### config.mk
export PLATFORM = ihp-sg13g2
export DESIGN_NAME = regfile_seq_ctrl
export DESIGN_NICKNAME = d
export VERILOG_FILES = /design/src/rtl/regfile_seq_pkg.sv /design/src/rtl/regfile_seq_ctrl.sv
export SDC_FILE = /design/constraint.sdc
export NUM_CORES = 1
export LEC_CHECK = 0
export BUFFER_PORTS_ARGS = -buffer_cell sg13g2_buf_2
export CAP_MARGIN = 0
export CELL_PAD_IN_SITES_DETAIL_PLACEMENT = 2
export CELL_PAD_IN_SITES_GLOBAL_PLACEMENT = 2
export CORE_UTILIZATION = 30
export CTS_CLUSTER_SIZE = 6
export DETAILED_ROUTE_END_ITERATION = 6
export GPL_TIMING_DRIVEN = 0
export PLACE_DENSITY = 0.83
export SLEW_MARGIN = 20
export SYNTH_ARGS = -nofsm -noshare
export SYNTH_HDL_FRONTEND = slang
export SYNTH_SLANG_ARGS = --single-unit
### constraint.sdc
create_clock -name clk -period 1.1 [get_ports clk]
set_input_delay 0.22 -clock clk [delete_from_list [all_inputs] [get_ports clk]]
set_output_delay 0.22 -clock clk [all_outputs]
set_load 0.1 [all_outputs]
### src/rtl/regfile_seq_pkg.sv
// Shared types and default geometry for the register-file address sequencer.
package regfile_seq_pkg;

  localparam int unsigned AW_DEF   = 6;
  localparam int unsigned LEAD_DEF = 2;

  typedef enum logic [1:0] {
    ST_IDLE  = 2'd0,
    ST_PRIME = 2'd1,
    ST_RUN   = 2'd2,
    ST_DONE  = 2'd3
  } state_e;

endpackage

### src/rtl/regfile_seq_ctrl.sv
// Read/write address sequencer for the regfile -> ALU -> write-back loop:
// primes the read port, then sweeps reads while writing LEAD registers ahead.
module regfile_seq_ctrl
  import regfile_seq_pkg::*;
#(
  parameter int unsigned AW   = AW_DEF,
  parameter int unsigned LEAD = LEAD_DEF
) (
  input  logic          clk,
  input  logic          rst_n,
  input  logic          start,
  input  logic [AW-1:0] base,
  input  logic [AW-1:0] len,
  input  logic          stall,
  output logic [AW-1:0] r_addr,
  output logic [AW-1:0] w_addr,
  output logic          w_ena,
  output logic          busy,
  output logic          done
);

  state_e        state_q, state_d;
  logic [AW-1:0] ptr_q, ptr_d;
  logic [AW-1:0] cnt_q, cnt_d;
  logic [AW-1:0] waddr_q;
  logic          busy_q, busy_d;
  logic          done_q, done_d;
  logic          w_ena_c;

  // State register plus registered address/status decode.
  always_ff @(posedge clk or negedge rst_n) begin
    if (!rst_n) begin
      state_q <= ST_IDLE;
      ptr_q   <= '0;
      cnt_q   <= '0;
      waddr_q <= AW'(LEAD);
      busy_q  <= 1'b0;
      done_q  <= 1'b0;
    end else begin
      state_q <= state_d;
      ptr_q   <= ptr_d;
      cnt_q   <= cnt_d;
      waddr_q <= ptr_d + AW'(LEAD);
      busy_q  <= busy_d;
      done_q  <= done_d;
    end
  end

  // Next state, pointer/count stepping, and the write strobe.
  always_comb begin
    state_d = state_q;
    ptr_d   = ptr_q;
    cnt_d   = cnt_q;
    w_ena_c = 1'b0;

    unique case (state_q)
      ST_IDLE: begin
        if (start) begin
          ptr_d   = base;
          cnt_d   = len;
          state_d = (len != '0) ? ST_PRIME : ST_DONE;
        end
      end
      ST_PRIME: begin
        state_d = ST_RUN;
      end
      ST_RUN: begin
        w_ena_c = ~stall;
        // A stalled cycle leaves pointer and count untouched so it repeats.
        if (!stall) begin
          ptr_d = ptr_q + AW'(1);
          cnt_d = cnt_q - AW'(1);
          if (cnt_q == AW'(1)) begin
            state_d = ST_DONE;
          end
        end
      end
      ST_DONE: begin
        state_d = ST_IDLE;
      end
      default: begin
        state_d = ST_IDLE;
      end
    endcase

    busy_d = (state_d == ST_PRIME) || (state_d == ST_RUN);
    done_d = (state_d == ST_DONE);
  end

  assign r_addr = ptr_q;
  assign w_addr = waddr_q;
  assign w_ena  = w_ena_c;
  assign busy   = busy_q;
  assign done   = done_q;

endmodule

## Word level (Yosys, flattened, before mapping)

Index checks and enable logic that the tools add are counted.

| word-level totals | value |
|---|---|
| register bits after elaboration | 22 |
| bits of input ports | 16 |
| output and inout port bits | 15 |
| logic and storage cells | 36 |

| operators by class | value |
|---|---|
| add/sub/neg operators | 3 |
| equality and inequality tests | 9 |
| multiplexer cells | 12 |
| bitwise operators | 1 |
| reductions and logical operators | 5 |

Operators with widths:

| kind | count |
|---|---|
| $mux W6 | 4 |
| $pmux W6 S2 | 2 |
| $eq A2 B2 Y1 const B | 4 |
| $mux W2 | 4 |
| $pmux W2 S4 | 1 |
| $add A6 B1 Y6 const B | 1 |
| $add A6 B2 Y6 const B | 1 |
| $eq A6 B1 Y1 const B | 1 |
| $reduce_bool A6 Y1 | 1 |
| $sub A6 B1 Y6 const B | 1 |
| $eq A2 B1 Y1 const B | 2 |
| $ne A2 B2 Y1 const B | 2 |
| $reduce_and A3 Y1 | 1 |
| $logic_not A2 Y1 | 1 |
| $reduce_bool A2 Y1 | 1 |
| $logic_or A1 B1 Y1 | 1 |
| $mux W1 | 1 |
| $not A1 Y1 | 1 |

## Logic depth before layout (Yosys ltp)

Gate-level depths: netlist of the first run.

| logic depth | value |
|---|---|
| depth after elaboration | 6 |
| depth in mapped cells | 7 |
| gate-level depth less buffers | 6 |

## Worst setup path after synthesis of the first run

No wires, ideal clock.

| timing path | value |
|---|---|
| path type | register to register |
| start | reg, netlist name w_addr[0] |
| end | reg waddr_q[5], in the netlist w_addr[5] |
| library setup time | 0.126 ns |
| arrival time | 1.369 ns |
| data required time | 0.974 ns |
| path slack | -0.394 ns |
| cell stages (with the launch flop) | 7 |
| period minus slack after synthesis | 1.494 ns |
| cells stage by stage | dfrbpq_1 nor2b_2 nand3_1 a221oi_1 nand2_2 nor3_2 xor2_1 |

RTL lines:

| what | line | RTL |
|---|---|---|
| end signal: assignment | regfile_seq_ctrl.sv:36 | `waddr_q <= AW'(LEAD);` |
| end signal: assignment | regfile_seq_ctrl.sv:43 | `waddr_q <= ptr_d + AW'(LEAD);` |
| end: declaration | regfile_seq_ctrl.sv:25 | `logic [AW-1:0] waddr_q;` |

## Worst setup path after layout of the first run

| timing path | value |
|---|---|
| start | reg state_q[1] |
| end | reg waddr_q[4], in the netlist w_addr[4] |

| between the ends | value |
|---|---|
| longest elaborated chain between the ends | 3 |
| elaborated cells on any way between the ends | 4 |
| those cells by class | 1 x add/sub; 1 x eq/ne; 1 x mux; 1 x reduce/logical |

RTL lines:

| what | line | RTL |
|---|---|---|
| start: declaration | regfile_seq_ctrl.sv:22 | `state_e state_q, state_d;` |
| start signal: assignment | regfile_seq_ctrl.sv:40 | `state_q <= state_d;` |
| $eq A2 B2 Y1 or $logic_not A2 Y1 (tied branches) | regfile_seq_ctrl.sv:56 | `unique case (state_q)` |
| $pmux W6 S2 * | regfile_seq_ctrl.sv:56 |  |
| via ptr_d[1] | regfile_seq_ctrl.sv:23 | `logic [AW-1:0] ptr_q, ptr_d;` |
| $add A6 B2 Y6 * | regfile_seq_ctrl.sv:43 |  |

The timed path passes the listed nets; every way through them passes the cells marked *.
A chain may end at the register's enable or synchronous reset.

==> summary.md, run 1 <==
| Metric | Value |
|---|---|
| Outcome | `complete, but fails checks` |
| Failing checks | `setup timing` |
| # diodes | `0` |
| Die width | `117.1 um` |
| WP data arrival | `1.25 ns` |
| Core area | `6477 sq um` |
| First-pass GRT wire length | `8618 um` |
| Initial DRT Pass Iterations | `4` |
| Final min period | `1.183 ns` |
| Final setup violation count | `3` |
| Gr usage total | `5.836%` |
| Post-detail-place hpwl | `3852 um` |
| Pwr Total | `0.004731 W` |
| HP Class | `input port to flop` |
| Power share of the clock group | `7.4%` |
| Worst vdd ir | `8.288 mV` |
| Area leader, netlist | `dfrbpq_1` |
| Maximum clock path buffer count | `2` |
| Critical Path End Type | `flop` |
| Comb pwr share | `55.4%` |
| Area Growth Syn to Fin | `38.12%` |
| FF+latch count, synth | `21` |
| DR iter-0 viols | `70` |
| DRT antenna net count | `0` |
| Nets@finish | `214` |
| Setup ws final | `-0.08314 ns` |
| Distinct cells, synth | `27` |
| Initial antenna violation count | `0` |
| Synth Instances | `128` |
| RSZ-0062 raised after global routing | `true` |
| CTS Root Cell | `buf_4` |
| Pleak | `240.2 nW` |
| Max-slew headroom | `88.92%` |
| Max-fanout violation count | `0` |
| FP Rows | `21` |
| Synth top area cells | `dfrbpq_1 (51%), o21ai_1 (7.2%), a21oi_1 (3.6%)` |
| GPL Wtd Cong | `0.4865` |
| Count of filler cells inserted in the layout | `449` |
| Int Power | `0.002664 W` |
| Largest net degree at the start of global routing | `9` |
| Hold WS | `0.1973 ns` |
| Initial Utilization | `31.23%` |
| Routed Wire Length | `5715 um` |
| Worst Path Required | `1.17 ns` |
| WL/cell | `28.72 um` |
| Synth Net Count | `144` |
| DRC | `0` |
| Post-route insts no fill | `199` |
| Setup crit start kind | `flop` |
| Via/cell ratio | `5.789` |
| Max FO, Critical Path | `4` |
| Share of post-route cells with drive strength above 1 | `34.17%` |
| Critical path class | `flop to flop` |
| Total CTS buffers | `5` |
| IO Count | `31` |
| Via count | `1152` |
| Yosys warning count | `1` |
| CTS tree | `built` |
| Inst Count DP | `165` |
| Die ar. | `13720 sq um` |
| Hold Buf Count CTS | `0` |
| Tap Cells | `0` |
| Seq pwr share | `37.1%` |
| Hold Fails Final Rpt | `0` |
| Most common cell after layout, fill and taps aside | `buf_2` |
| Syn_area_per_cell | `15.81 sq um` |
| Port bufs | `30` |
| Cell Area, Synth | `2023 sq um` |
| H-tree depth | `2` |
| Die height | `117.1 um` |
| Slew @ Worst Pin | `0.2777 ns` |
| Yosys top cell area share | `50.86%` |
| Pwr dens | `1693 nW/um^2` |
| TritonCTS Sinks | `21` |
| Layout Skew | `0.007985 ns` |
| Clock-pin slew on the worst setup and hold paths | `0.05 ns` |
| GR Overflow Total | `0` |
| Final period util | `107.6%` |
| Clock insertion delay at the later pin of the skew report | `0.20 ns` |
| P_sw | `0.002066 W` |
| Switching share of power | `43.68%` |
| Fmax | `0.8452 GHz` |
| Max cap viols | `0` |
| Vias in the first global route | `1232` |
| Highest-count cells in the layout ignoring fill and taps | `buf_2 (34), buf_1 (27), o21ai_1 (16)` |
| Count of final max-slew check failures | `0` |
| Seq/Total Area, Yosys | `50.86%` |
final timing paths:
check | from | to | slack, ns | cells past startpoint
setup / recovery | state_q[1] | w_addr[4] | -0.08 | 7
hold reg to reg | cnt_q[5] | cnt_q[5] | 0.32 | 2
setup reg to reg | state_q[1] | w_addr[4] | -0.08 | 7
hold / removal | len[0] | cnt_q[0] | 0.20 | 3
min in group asynchronous | rst_n | state_q[1] | 0.40 | 2
max in group asynchronous | rst_n | cnt_q[2] | 0.36 | 3
power groups by stage:
stage                     clock, W  combinational [W]  sequential, W
after CTS                 0.000365            0.00255        0.00174
final                     0.000351            0.00262        0.00176
after detailed placement         0            0.00214        0.00177
after floorplan                  0           0.000972        0.00241
after global placement           0            0.00203        0.00175
after global routing      0.000401            0.00280        0.00178
worst max-delay path: stages (launching register included):
cell and delay (ns):
dfrbpq_2 0.21, nor2b_2 0.10, buf_1 0.08, and2_1 0.09, a221oi_1 0.22, nand2_2 0.13, o21ai_1 0.12, nor2b_1 0.12
stage by stage:
| step | instance area, sq um | TNS (ns) | utilization (%) | setup WS (ns) |
|---|---|---|---|---|
| floorplan | 2036 | -0.4099 | - | -0.1729 |
| global route | 2794 | -0.4684 | 43.14 | -0.1572 |
| detailed placement | 2359 | -3.297 | 36.41 | -0.3454 |
| CTS | 2742 | -0.1167 | 42.32 | -0.06230 |
| finish | 2794 | -0.1748 | 43.14 | -0.08314 |
| global placement | 2308 | -0.7956 | 35.63 | -0.2158 |
final cells by class:
cell class                 instances  area, sq um  share of cell area (%)
timing repair buffer              64        618.7                   22.14
inverter                          11        67.13                   2.403
clock inverter                     3        16.33                  0.5844
sequential                        21         1040                   37.21
multi-input combinational         92        939.9                   33.64
clock buffer                       5        72.58                   2.597
buffer                             3        39.92                   1.429
synth_stat cells:
library cell,instances
a21o_1,1
a21oi_1,8
a221oi_1,3
a22oi_1,6
and2_1,4
buf_1,2
buf_2,2
dfrbpq_1,21
inv_1,10
inv_4,1
mux2_1,1
nand2_1,6
nand2_2,1
nand2b_1,6
nand3_1,5
nand4_1,2
nor2_1,8
nor2_2,1
nor2b_1,5
nor2b_2,1
nor3_1,6
nor3_2,1
nor4_1,3
o21ai_1,16
or2_1,3
or3_1,2
xor2_1,3
sequential cells by signal, summed over array words and instances (netlist names):
signal and count:
state_q 2, r_addr 5, cnt_q 6, w_addr 6, done 1, busy 1
metal layers:
| metal | part of all wire (%) | GRT usage, % | wire [um] |
|---|---|---|---|
| Metal4 | 1.7 | 0.3476 | 95 |
| Metal3 | 36 | 7.409 | 2069 |
| Metal2 | 62 | 16.93 | 3550 |
| Metal5 | 0 | 0 | 0 |
kinds of logic (layout without fill, tap and decap cells):
logic type	after synthesis	after routing	share of synthesized area, %
buffers and inverters	15	86	4.844
AO/OA/AOI/OAI	34	34	16.76
flip-flops	21	21	50.86
multiplexers	1	1	0.8970
XOR/XNOR	3	3	2.153
AND/OR/NAND/NOR	54	54	24.49
repair_timing:
| action | in CTS | in global routing |
|---|---|---|
| setup buffers | 23 | 9 |
| gates resized for setup | 20 | 11 |
| endpoints found under the setup margin | 17 | 14 |
| pin swaps | 13 | 10 |
(Power assumes the default switching activity.)
==> run 2: changes to the inputs <==
--- a/config.mk
+++ b/config.mk
@@ -18,3 +18,4 @@
 export SYNTH_ARGS = -nofsm -noshare
 export SYNTH_HDL_FRONTEND = slang
 export SYNTH_SLANG_ARGS = --single-unit
+export TNS_END_PERCENT = 5
==> run 2 against run 1 <==
- the flow still finishes with violations (setup timing)
- highest routed layer unchanged
- setup slack worse by 0.013 ns
- via count is 0.61% lower
- final cell count is 1.5% higher
- die area stayed put
- utilization is 1.2 points higher
- sequential share of layout area is 1.1 points lower
- count of clock-buffer cells in the layout stayed put
- combinational power is 6% higher
- critical endpoint is now w_ena
- first-iteration DRC count is 34% lower
- power is 3.2% higher
- largest cell class unchanged
==> summary.md, run 2 (synthesis results as in run 1) <==
| Metric | Value |
|---|---|
| Outcome | `complete, but fails checks (unchanged)` |
| Failing checks | `setup timing (unchanged)` |
| WL/cell | `28.05 um (was 28.72 um)` |
| Metal2 WL | `3345 um (was 3550 um)` |
| Final min period | `1.197 ns (was 1.183 ns)` |
| Port bufs | `30 (unchanged)` |
| Hold Fails Final Rpt | `0 (unchanged)` |
| DRT antenna net count | `0 (unchanged)` |
| First-pass GRT wire length | `8589 um (was 8618 um)` |
| IO Count | `31 (unchanged)` |
| Die ar. | `13720 sq um (unchanged)` |
| Max-slew headroom | `88.92% (about the same)` |
| Max cap viols | `0 (unchanged)` |
| Final period util | `108.8% (was 107.6%)` |
| Slowest-stage cell, CP | `dfrbpq_2 (was a221oi_1)` |
| Gr usage total | `5.806% (was 5.836%)` |
| Inst Count DP | `165 (unchanged)` |
| Tap Cells | `0 (unchanged)` |
| Crit-path cells | `buf_8, buf_16, nand2_2, buf_8, buf_8, nor2_2, buf_8 (was nor2b_2, buf_1, and2_1, a221oi_1, nand2_2, o21ai_1, nor2b_1)` |
| Area Growth Syn to Fin | `42.06% (was 38.12%)` |
| Slew @ Worst Pin | `0.2778 ns (was 0.2777 ns)` |
| RSZ-0062 raised after global routing | `true (unchanged)` |
| Worst r2r path cells | `8 (was 7)` |
| Pleak | `238.8 nW (was 240.2 nW)` |
| Maximum clock path buffer count | `2 (unchanged)` |
| Reg2reg setup slack | `-0.08 ns (about the same)` |
| CP Launch Point | `state_q[1] (unchanged)` |
| Fmax | `0.8358 GHz (was 0.8452 GHz)` |
| Largest net degree at the start of global routing | `9 (unchanged)` |
| HP Class | `input port to flop (unchanged)` |
| Nets@finish | `217 (was 214)` |
| CTS Root Cell | `buf_4 (unchanged)` |
| Max FO, Critical Path | `6 (was 4)` |
| Crit path largest cell delay | `0.23 ns (was 0.22 ns)` |
| CTS tree | `built (unchanged)` |
| GR Overflow Total | `0 (unchanged)` |
| Register cell area after layout | `1038 sq um (was 1040 sq um)` |
| Metal4 Wirelength | `223 um (was 95 um)` |
| Post-detail-place hpwl | `3802 um (was 3852 um)` |
| GPL Wtd Cong | `0.4865 (unchanged)` |
| Via count | `1145 (was 1152)` |
| Highest-count cells in the layout ignoring fill and taps | `buf_2 (35), buf_1 (25), o21ai_1 (16), dfrbpq_1 (16), inv_1 (12) (was buf_2 (34), buf_1 (27), o21ai_1 (16))` |
| TritonCTS Sinks | `21 (unchanged)` |
| Initial DRT Pass Iterations | `4 (unchanged)` |
| Clock-pin slew on the worst setup and hold paths | `0.05 ns (about the same)` |
| Hold WS | `0.1914 ns (was 0.1973 ns)` |
| Clock insertion delay at the later pin of the skew report | `0.20 ns (about the same)` |
| DR iter-0 viols | `46 (was 70)` |
| Bufs and invs on worst path | `5 (was 1)` |
| Routed length on Metal3 | `2098 um (was 2069 um)` |
| Count of final max-slew check failures | `0 (unchanged)` |
| Total CTS buffers | `5 (unchanged)` |
| Initial antenna violation count | `0 (unchanged)` |
| Most common cell after layout, fill and taps aside | `buf_2 (unchanged)` |
| H-tree depth | `2 (unchanged)` |
| Multi-input logic area | `932.6 sq um (was 939.9 sq um)` |
| Die height | `117.1 um (unchanged)` |
| Initial Utilization | `31.23% (unchanged)` |
| Final setup violation count | `6 (was 3)` |
| Routed Wire Length | `5666 um (was 5715 um)` |
| # diodes | `0 (unchanged)` |
| Vias in the first global route | `1242 (was 1232)` |
| Reg2reg end | `w_addr[5] (was w_addr[4])` |
| Layout Skew | `0.01120 ns (was 0.007985 ns)` |
| FP Rows | `21 (unchanged)` |
| Critical path class | `flop to output pin (was flop to flop)` |
| Via/cell ratio | `5.668 (was 5.789)` |
| CP most frequent cell | `buf_8` |
| Core area | `6477 sq um (unchanged)` |
| Critical Path End Type | `output pin (was flop)` |
| Worst vdd ir | `6.294 mV (was 8.288 mV)` |
| Setup crit start kind | `flop (unchanged)` |
| Worst Path Required | `0.88 ns (was 1.17 ns)` |
| Max-fanout violation count | `0 (unchanged)` |
| Die width | `117.1 um (unchanged)` |
| Share of post-route cells with drive strength above 1 | `34.65% (was 34.17%)` |
| DRC | `0 (unchanged)` |
| Post-route insts no fill | `202 (was 199)` |
| Count of filler cells inserted in the layout | `441 (was 449)` |
| FF-to-FF Start | `state_q[1] (unchanged)` |
| Setup ws final | `-0.09653 ns (was -0.08314 ns)` |
| Largest delay share family, worst path | `buffers and inverters (was simple AND/OR/NAND/NOR gates)` |
| Finished Core Util | `44.37% (was 43.14%)` |
| Pwr dens | `1700 nW/um^2 (was 1693 nW/um^2)` |
| WP data arrival | `0.98 ns (was 1.25 ns)` |
| Critical path depth in cells | `7 (unchanged)` |
| Setup crit end | `w_ena (was w_addr[4])` |
[run 2: where the power goes]
| group | total [W] | switching [W] | internal [W] |
|---|---|---|---|
| Sequential | 0.00175 | 0.000177 | 0.00157 |
| Combinational | 0.00277 | 0.00172 | 0.00105 |
| Clock | 0.000366 | 0.000190 | 0.000176 |
[run 2: through the flow]
stage / instance area, sq um / total power [W] / TNS, ns / setup slack [ns]
floorplan: 2032 / 0.003375 / -0.4494 / -0.1729
global placement: 2304 / 0.003771 / -0.8178 / -0.2162
detailed placement: 2355 / 0.003893 / -3.343 / -0.3307
CTS: 2740 / 0.004628 / -0.1306 / -0.04933
global route: 2874 / 0.005152 / -0.9405 / -0.1600
finish: 2874 / 0.004885 / -0.2539 / -0.09653
[run 2: worst min path at each step]
stage          startpoint       end  slack (ns)  depth (start not counted)
6_report           len[0]  cnt_q[0]        0.19                          3
2_1_floorplan    cnt_q[5]  cnt_q[5]        0.28                          2
3_3_place_gp     cnt_q[5]  cnt_q[5]        0.30                          2
5_1_grt            len[0]  cnt_q[0]        0.19                          3
3_5_place_dp     cnt_q[5]  cnt_q[5]        0.32                          2
4_1_cts            len[0]  cnt_q[0]        0.20                          3
[run 2: final cells by class]
class,instances,area share (%)
Buffer,4,2.210
Clock buffer,5,2.525
Clock inverter,3,0.5682
Inverter,11,2.336
Multi-Input combinational cell,92,32.45
Sequential cell,21,36.11
Timing Repair Buffer,66,23.80
[run 2: repair_timing]
item / in CTS / in global routing
hold buffers: 0 / 0
endpoints found under the setup margin: 17 / 15
gates resized for setup: 20 / 15
pin swaps: 9 / 10
gates cloned: 0 / 0
setup buffers: 24 / 5
[run 2: per-layer routing]
metal	vias up	global-route usage (%)	part of all wire (%)
Metal1	613	-	-
Metal2	513	15.85	59
Metal3	19	7.746	37
Metal4	0	0.8342	3.9
Metal5	-	0	0
[run 2: worst reg2reg max path, stage delays in order (launching register included)]
cell	delay [ns]
dfrbpq_2	0.22
buf_8	0.09
buf_8	0.07
nor2_2	0.07
nor2_2	0.04
a221oi_1	0.20
nand2_2	0.11
nor3_2	0.13
xor2_1	0.11
==> run 3: changes to the inputs <==
--- a/config.mk
+++ b/config.mk
@@ -9,6 +9,7 @@
 export CAP_MARGIN = 0
 export CELL_PAD_IN_SITES_DETAIL_PLACEMENT = 2
 export CELL_PAD_IN_SITES_GLOBAL_PLACEMENT = 2
+export CORE_ASPECT_RATIO = 0.8
 export CORE_UTILIZATION = 30
 export CTS_CLUSTER_SIZE = 6
 export DETAILED_ROUTE_END_ITERATION = 6
==> run 3 against run 2 <==
- the flow still finishes with violations (setup timing)
- sequential power barely moved
- global-route usage up 0.29 points
- power down 2.3%
- clock power barely moved
- utilization fell by 2.6 points
==> summary.md, run 3 (synthesis results as in run 1) <==
| Metric | Value |
|---|---|
| GPL Wtd Cong | `0.4952 (was 0.4865)` |
| Switching share of power | `44.63% (was 42.76%)` |
| Max cap viols | `0 (unchanged)` |
| RSZ-0062 raised after global routing | `true (unchanged)` |
| Clock insertion delay at the later pin of the skew report | `0.20 ns (about the same)` |
| Comb pwr share | `55.8% (was 56.7%)` |
| Largest net degree at the start of global routing | `9 (unchanged)` |
| CTS tree | `built (unchanged)` |
| Pwr Total | `0.004772 W (was 0.004885 W)` |
| Die ar. | `13750 sq um (was 13720 sq um)` |
| IO Count | `31 (unchanged)` |
| Failing checks | `setup timing (unchanged)` |
| Outcome | `complete, but fails checks (unchanged)` |
| Crit path largest cell delay | `0.21 ns (was 0.23 ns)` |
| Count of filler cells inserted in the layout | `442 (was 441)` |
| Fmax | `0.7750 GHz (was 0.8358 GHz)` |
| Initial DRT Pass Iterations | `4 (unchanged)` |
| First-pass GRT wire length | `9288 um (was 8589 um)` |
| P_sw | `0.002130 W (was 0.002089 W)` |
| Max-fanout violation count | `0 (unchanged)` |
| Max FO, Critical Path | `6 (unchanged)` |
| FF-to-FF Start | `state_q[0] (was state_q[1])` |
| Bufs and invs on worst path | `3 (was 5)` |
| Initial Utilization | `30.89% (was 31.23%)` |
| Slowest-stage cell, CP | `dfrbpq_2 (unchanged)` |
| Final period util | `117.3% (was 108.8%)` |
| Total CTS buffers | `5 (unchanged)` |
| # diodes | `0 (unchanged)` |
| Layout Skew | `0.008943 ns (was 0.01120 ns)` |
| Metal2 Use GR | `16.29% (was 15.85%)` |
| Worst Path Required | `1.17 ns (was 0.88 ns)` |
| Metal4 Use GR | `0% (was 0.8342%)` |
| DRT antenna net count | `0 (unchanged)` |
| Most common cell after layout, fill and taps aside | `buf_2 (unchanged)` |
| GR Overflow Total | `0 (unchanged)` |
| H-tree depth | `2 (unchanged)` |
| Routed Wire Length | `6005 um (was 5666 um)` |
| Vias in the first global route | `1288 (was 1242)` |
| Final min period | `1.290 ns (was 1.197 ns)` |
| Hold Fails Final Rpt | `0 (unchanged)` |
| Int Power | `0.002642 W (was 0.002796 W)` |
| TritonCTS Sinks | `21 (unchanged)` |
| Share of post-route cells with drive strength above 1 | `34.87% (was 34.65%)` |
| Worst vdd ir | `7.572 mV (was 6.294 mV)` |
| Port bufs | `30 (unchanged)` |
| Crit-path cells | `buf_4, inv_4, nand3_1, a221oi_1, buf_2, nand2_2, nor3_2, xor2_1 (was buf_8, buf_16, nand2_2, buf_8, buf_8, nor2_2, buf_8)` |
| Highest-count cells in the layout ignoring fill and taps | `buf_2 (38), buf_1 (19), o21ai_1 (16), dfrbpq_1 (16), inv_1 (12) (was buf_2 (35), buf_1 (25), o21ai_1 (16), dfrbpq_1 (16), inv_1 (12))` |
| Seq pwr share | `36.5% (was 35.8%)` |
| Slew @ Worst Pin | `0.2569 ns (was 0.2778 ns)` |
| CTS Root Cell | `buf_4 (unchanged)` |
| DP Area | `2355 sq um (unchanged)` |
| Hold Buf Count CTS | `0 (unchanged)` |
| DR iter-0 viols | `66 (was 46)` |
| Area Growth Syn to Fin | `35.25% (was 42.06%)` |
| Setup crit start kind | `flop (unchanged)` |
| Maximum clock path buffer count | `2 (unchanged)` |
| Final setup violation count | `6 (unchanged)` |
| Die height | `108.5 um (was 117.1 um)` |
| FP Rows | `19 (was 21)` |
| DRC | `0 (unchanged)` |
| Die width | `126.8 um (was 117.1 um)` |
| Via count | `1192 (was 1145)` |
| Initial antenna violation count | `0 (unchanged)` |
| Critical path class | `flop to flop (was flop to output pin)` |
| Critical Path End Type | `flop (was output pin)` |
| Setup ws final | `-0.1904 ns (was -0.09653 ns)` |
| Pleak | `252.2 nW (was 238.8 nW)` |
| Max-slew headroom | `89.75% (was 88.92%)` |
| Tap Cells | `0 (unchanged)` |
| Metal3 Track Usage GR | `8.893% (was 7.746%)` |
| Pwr dens | `1744 nW/um^2 (was 1700 nW/um^2)` |
| Gr usage total | `6.095% (was 5.806%)` |
| Min-Delay Startpoint | `len[0] (unchanged)` |
| Busiest grt layer | `Metal2 (unchanged)` |
| WL/cell | `30.79 um (was 28.05 um)` |
| Largest delay share family, worst path | `simple AND/OR/NAND/NOR gates (was buffers and inverters)` |
| Final instance area | `2736 sq um (was 2874 sq um)` |
| CP Launch Point | `state_q[0] (was state_q[1])` |
| Power share of the clock group | `7.7% (was 7.5%)` |
| Nets@finish | `210 (was 217)` |
| Core area | `6550 sq um (was 6477 sq um)` |
| WP data arrival | `1.36 ns (was 0.98 ns)` |
| Post-detail-place hpwl | `3855 um (was 3802 um)` |
| Count of final max-slew check failures | `0 (unchanged)` |
| Clock-pin slew on the worst setup and hold paths | `0.05 ns (about the same)` |
| HP Class | `input port to flop (unchanged)` |
| Via/cell ratio | `6.113 (was 5.668)` |
run 3: worst paths after layout:
path / end / depth (start not counted) / slack (ns)
setup / recovery: w_addr[5] / 8 / -0.19
hold / removal: cnt_q[0] / 3 / 0.20
setup reg to reg: w_addr[5] / 8 / -0.19
hold reg to reg: cnt_q[5] / 2 / 0.33
max in group asynchronous: cnt_q[3] / 3 / 0.35
min in group asynchronous: state_q[0] / 2 / 0.42
run 3: final cells by class:
cell class	count	area, sq um	area share, %
Clock buffer	5	72.58	2.653
Clock inverter	3	16.33	0.5968
Sequential cell	21	1038	37.93
Multi-Input combinational cell	92	927.2	33.89
Inverter	11	67.13	2.454
Timing Repair Buffer	60	575.2	21.02
Buffer	3	39.92	1.459
run 3: routing by layer:
layer / vias to the layer above / wire [um]
Metal5: - / 0
Metal4: 0 / 112
Metal3: 8 / 2454
Metal2: 588 / 3438
Metal1: 596 / -
run 3: power by group through the flow:
stage	clock (W)	combinational, W	sequential [W]
after CTS	0.000373	0.00244	0.00173
final	0.000366	0.00266	0.00174
after floorplan	0	0.000966	0.00241
after global placement	0	0.00204	0.00174
after detailed placement	0	0.00213	0.00177
after global routing	0.000404	0.00284	0.00178
run 3: metrics by stage:
step	hold slack [ns]	TNS, ns	setup WS (ns)	util [%]	std cells
6_report	0.2008	-0.6541	-0.1904	41.77	195
5_1_grt	0.2033	-1.210	-0.2632	41.77	195
2_1_floorplan	0.2812	-0.4494	-0.1729	-	128
3_3_place_gp	0.2959	-0.9783	-0.2124	35.18	158
3_5_place_dp	0.3164	-2.748	-0.3528	35.96	165
4_1_cts	0.1995	-0.07437	-0.03428	40.50	189
run 3: worst reg2reg max path, stage delays in order (launching register included):
cell,delay (ns)
dfrbpq_2,0.21
buf_4,0.11
inv_4,0.05
nand3_1,0.08
a221oi_1,0.18
buf_2,0.14
nand2_2,0.10
nor3_2,0.15
xor2_1,0.14
run 3: timing repair:
item | in CTS | in global routing
pin swaps | 6 | 11
setup endpoints to repair | 15 | 17
setup buffers | 17 | 6
gates resized for setup | 17 | 10
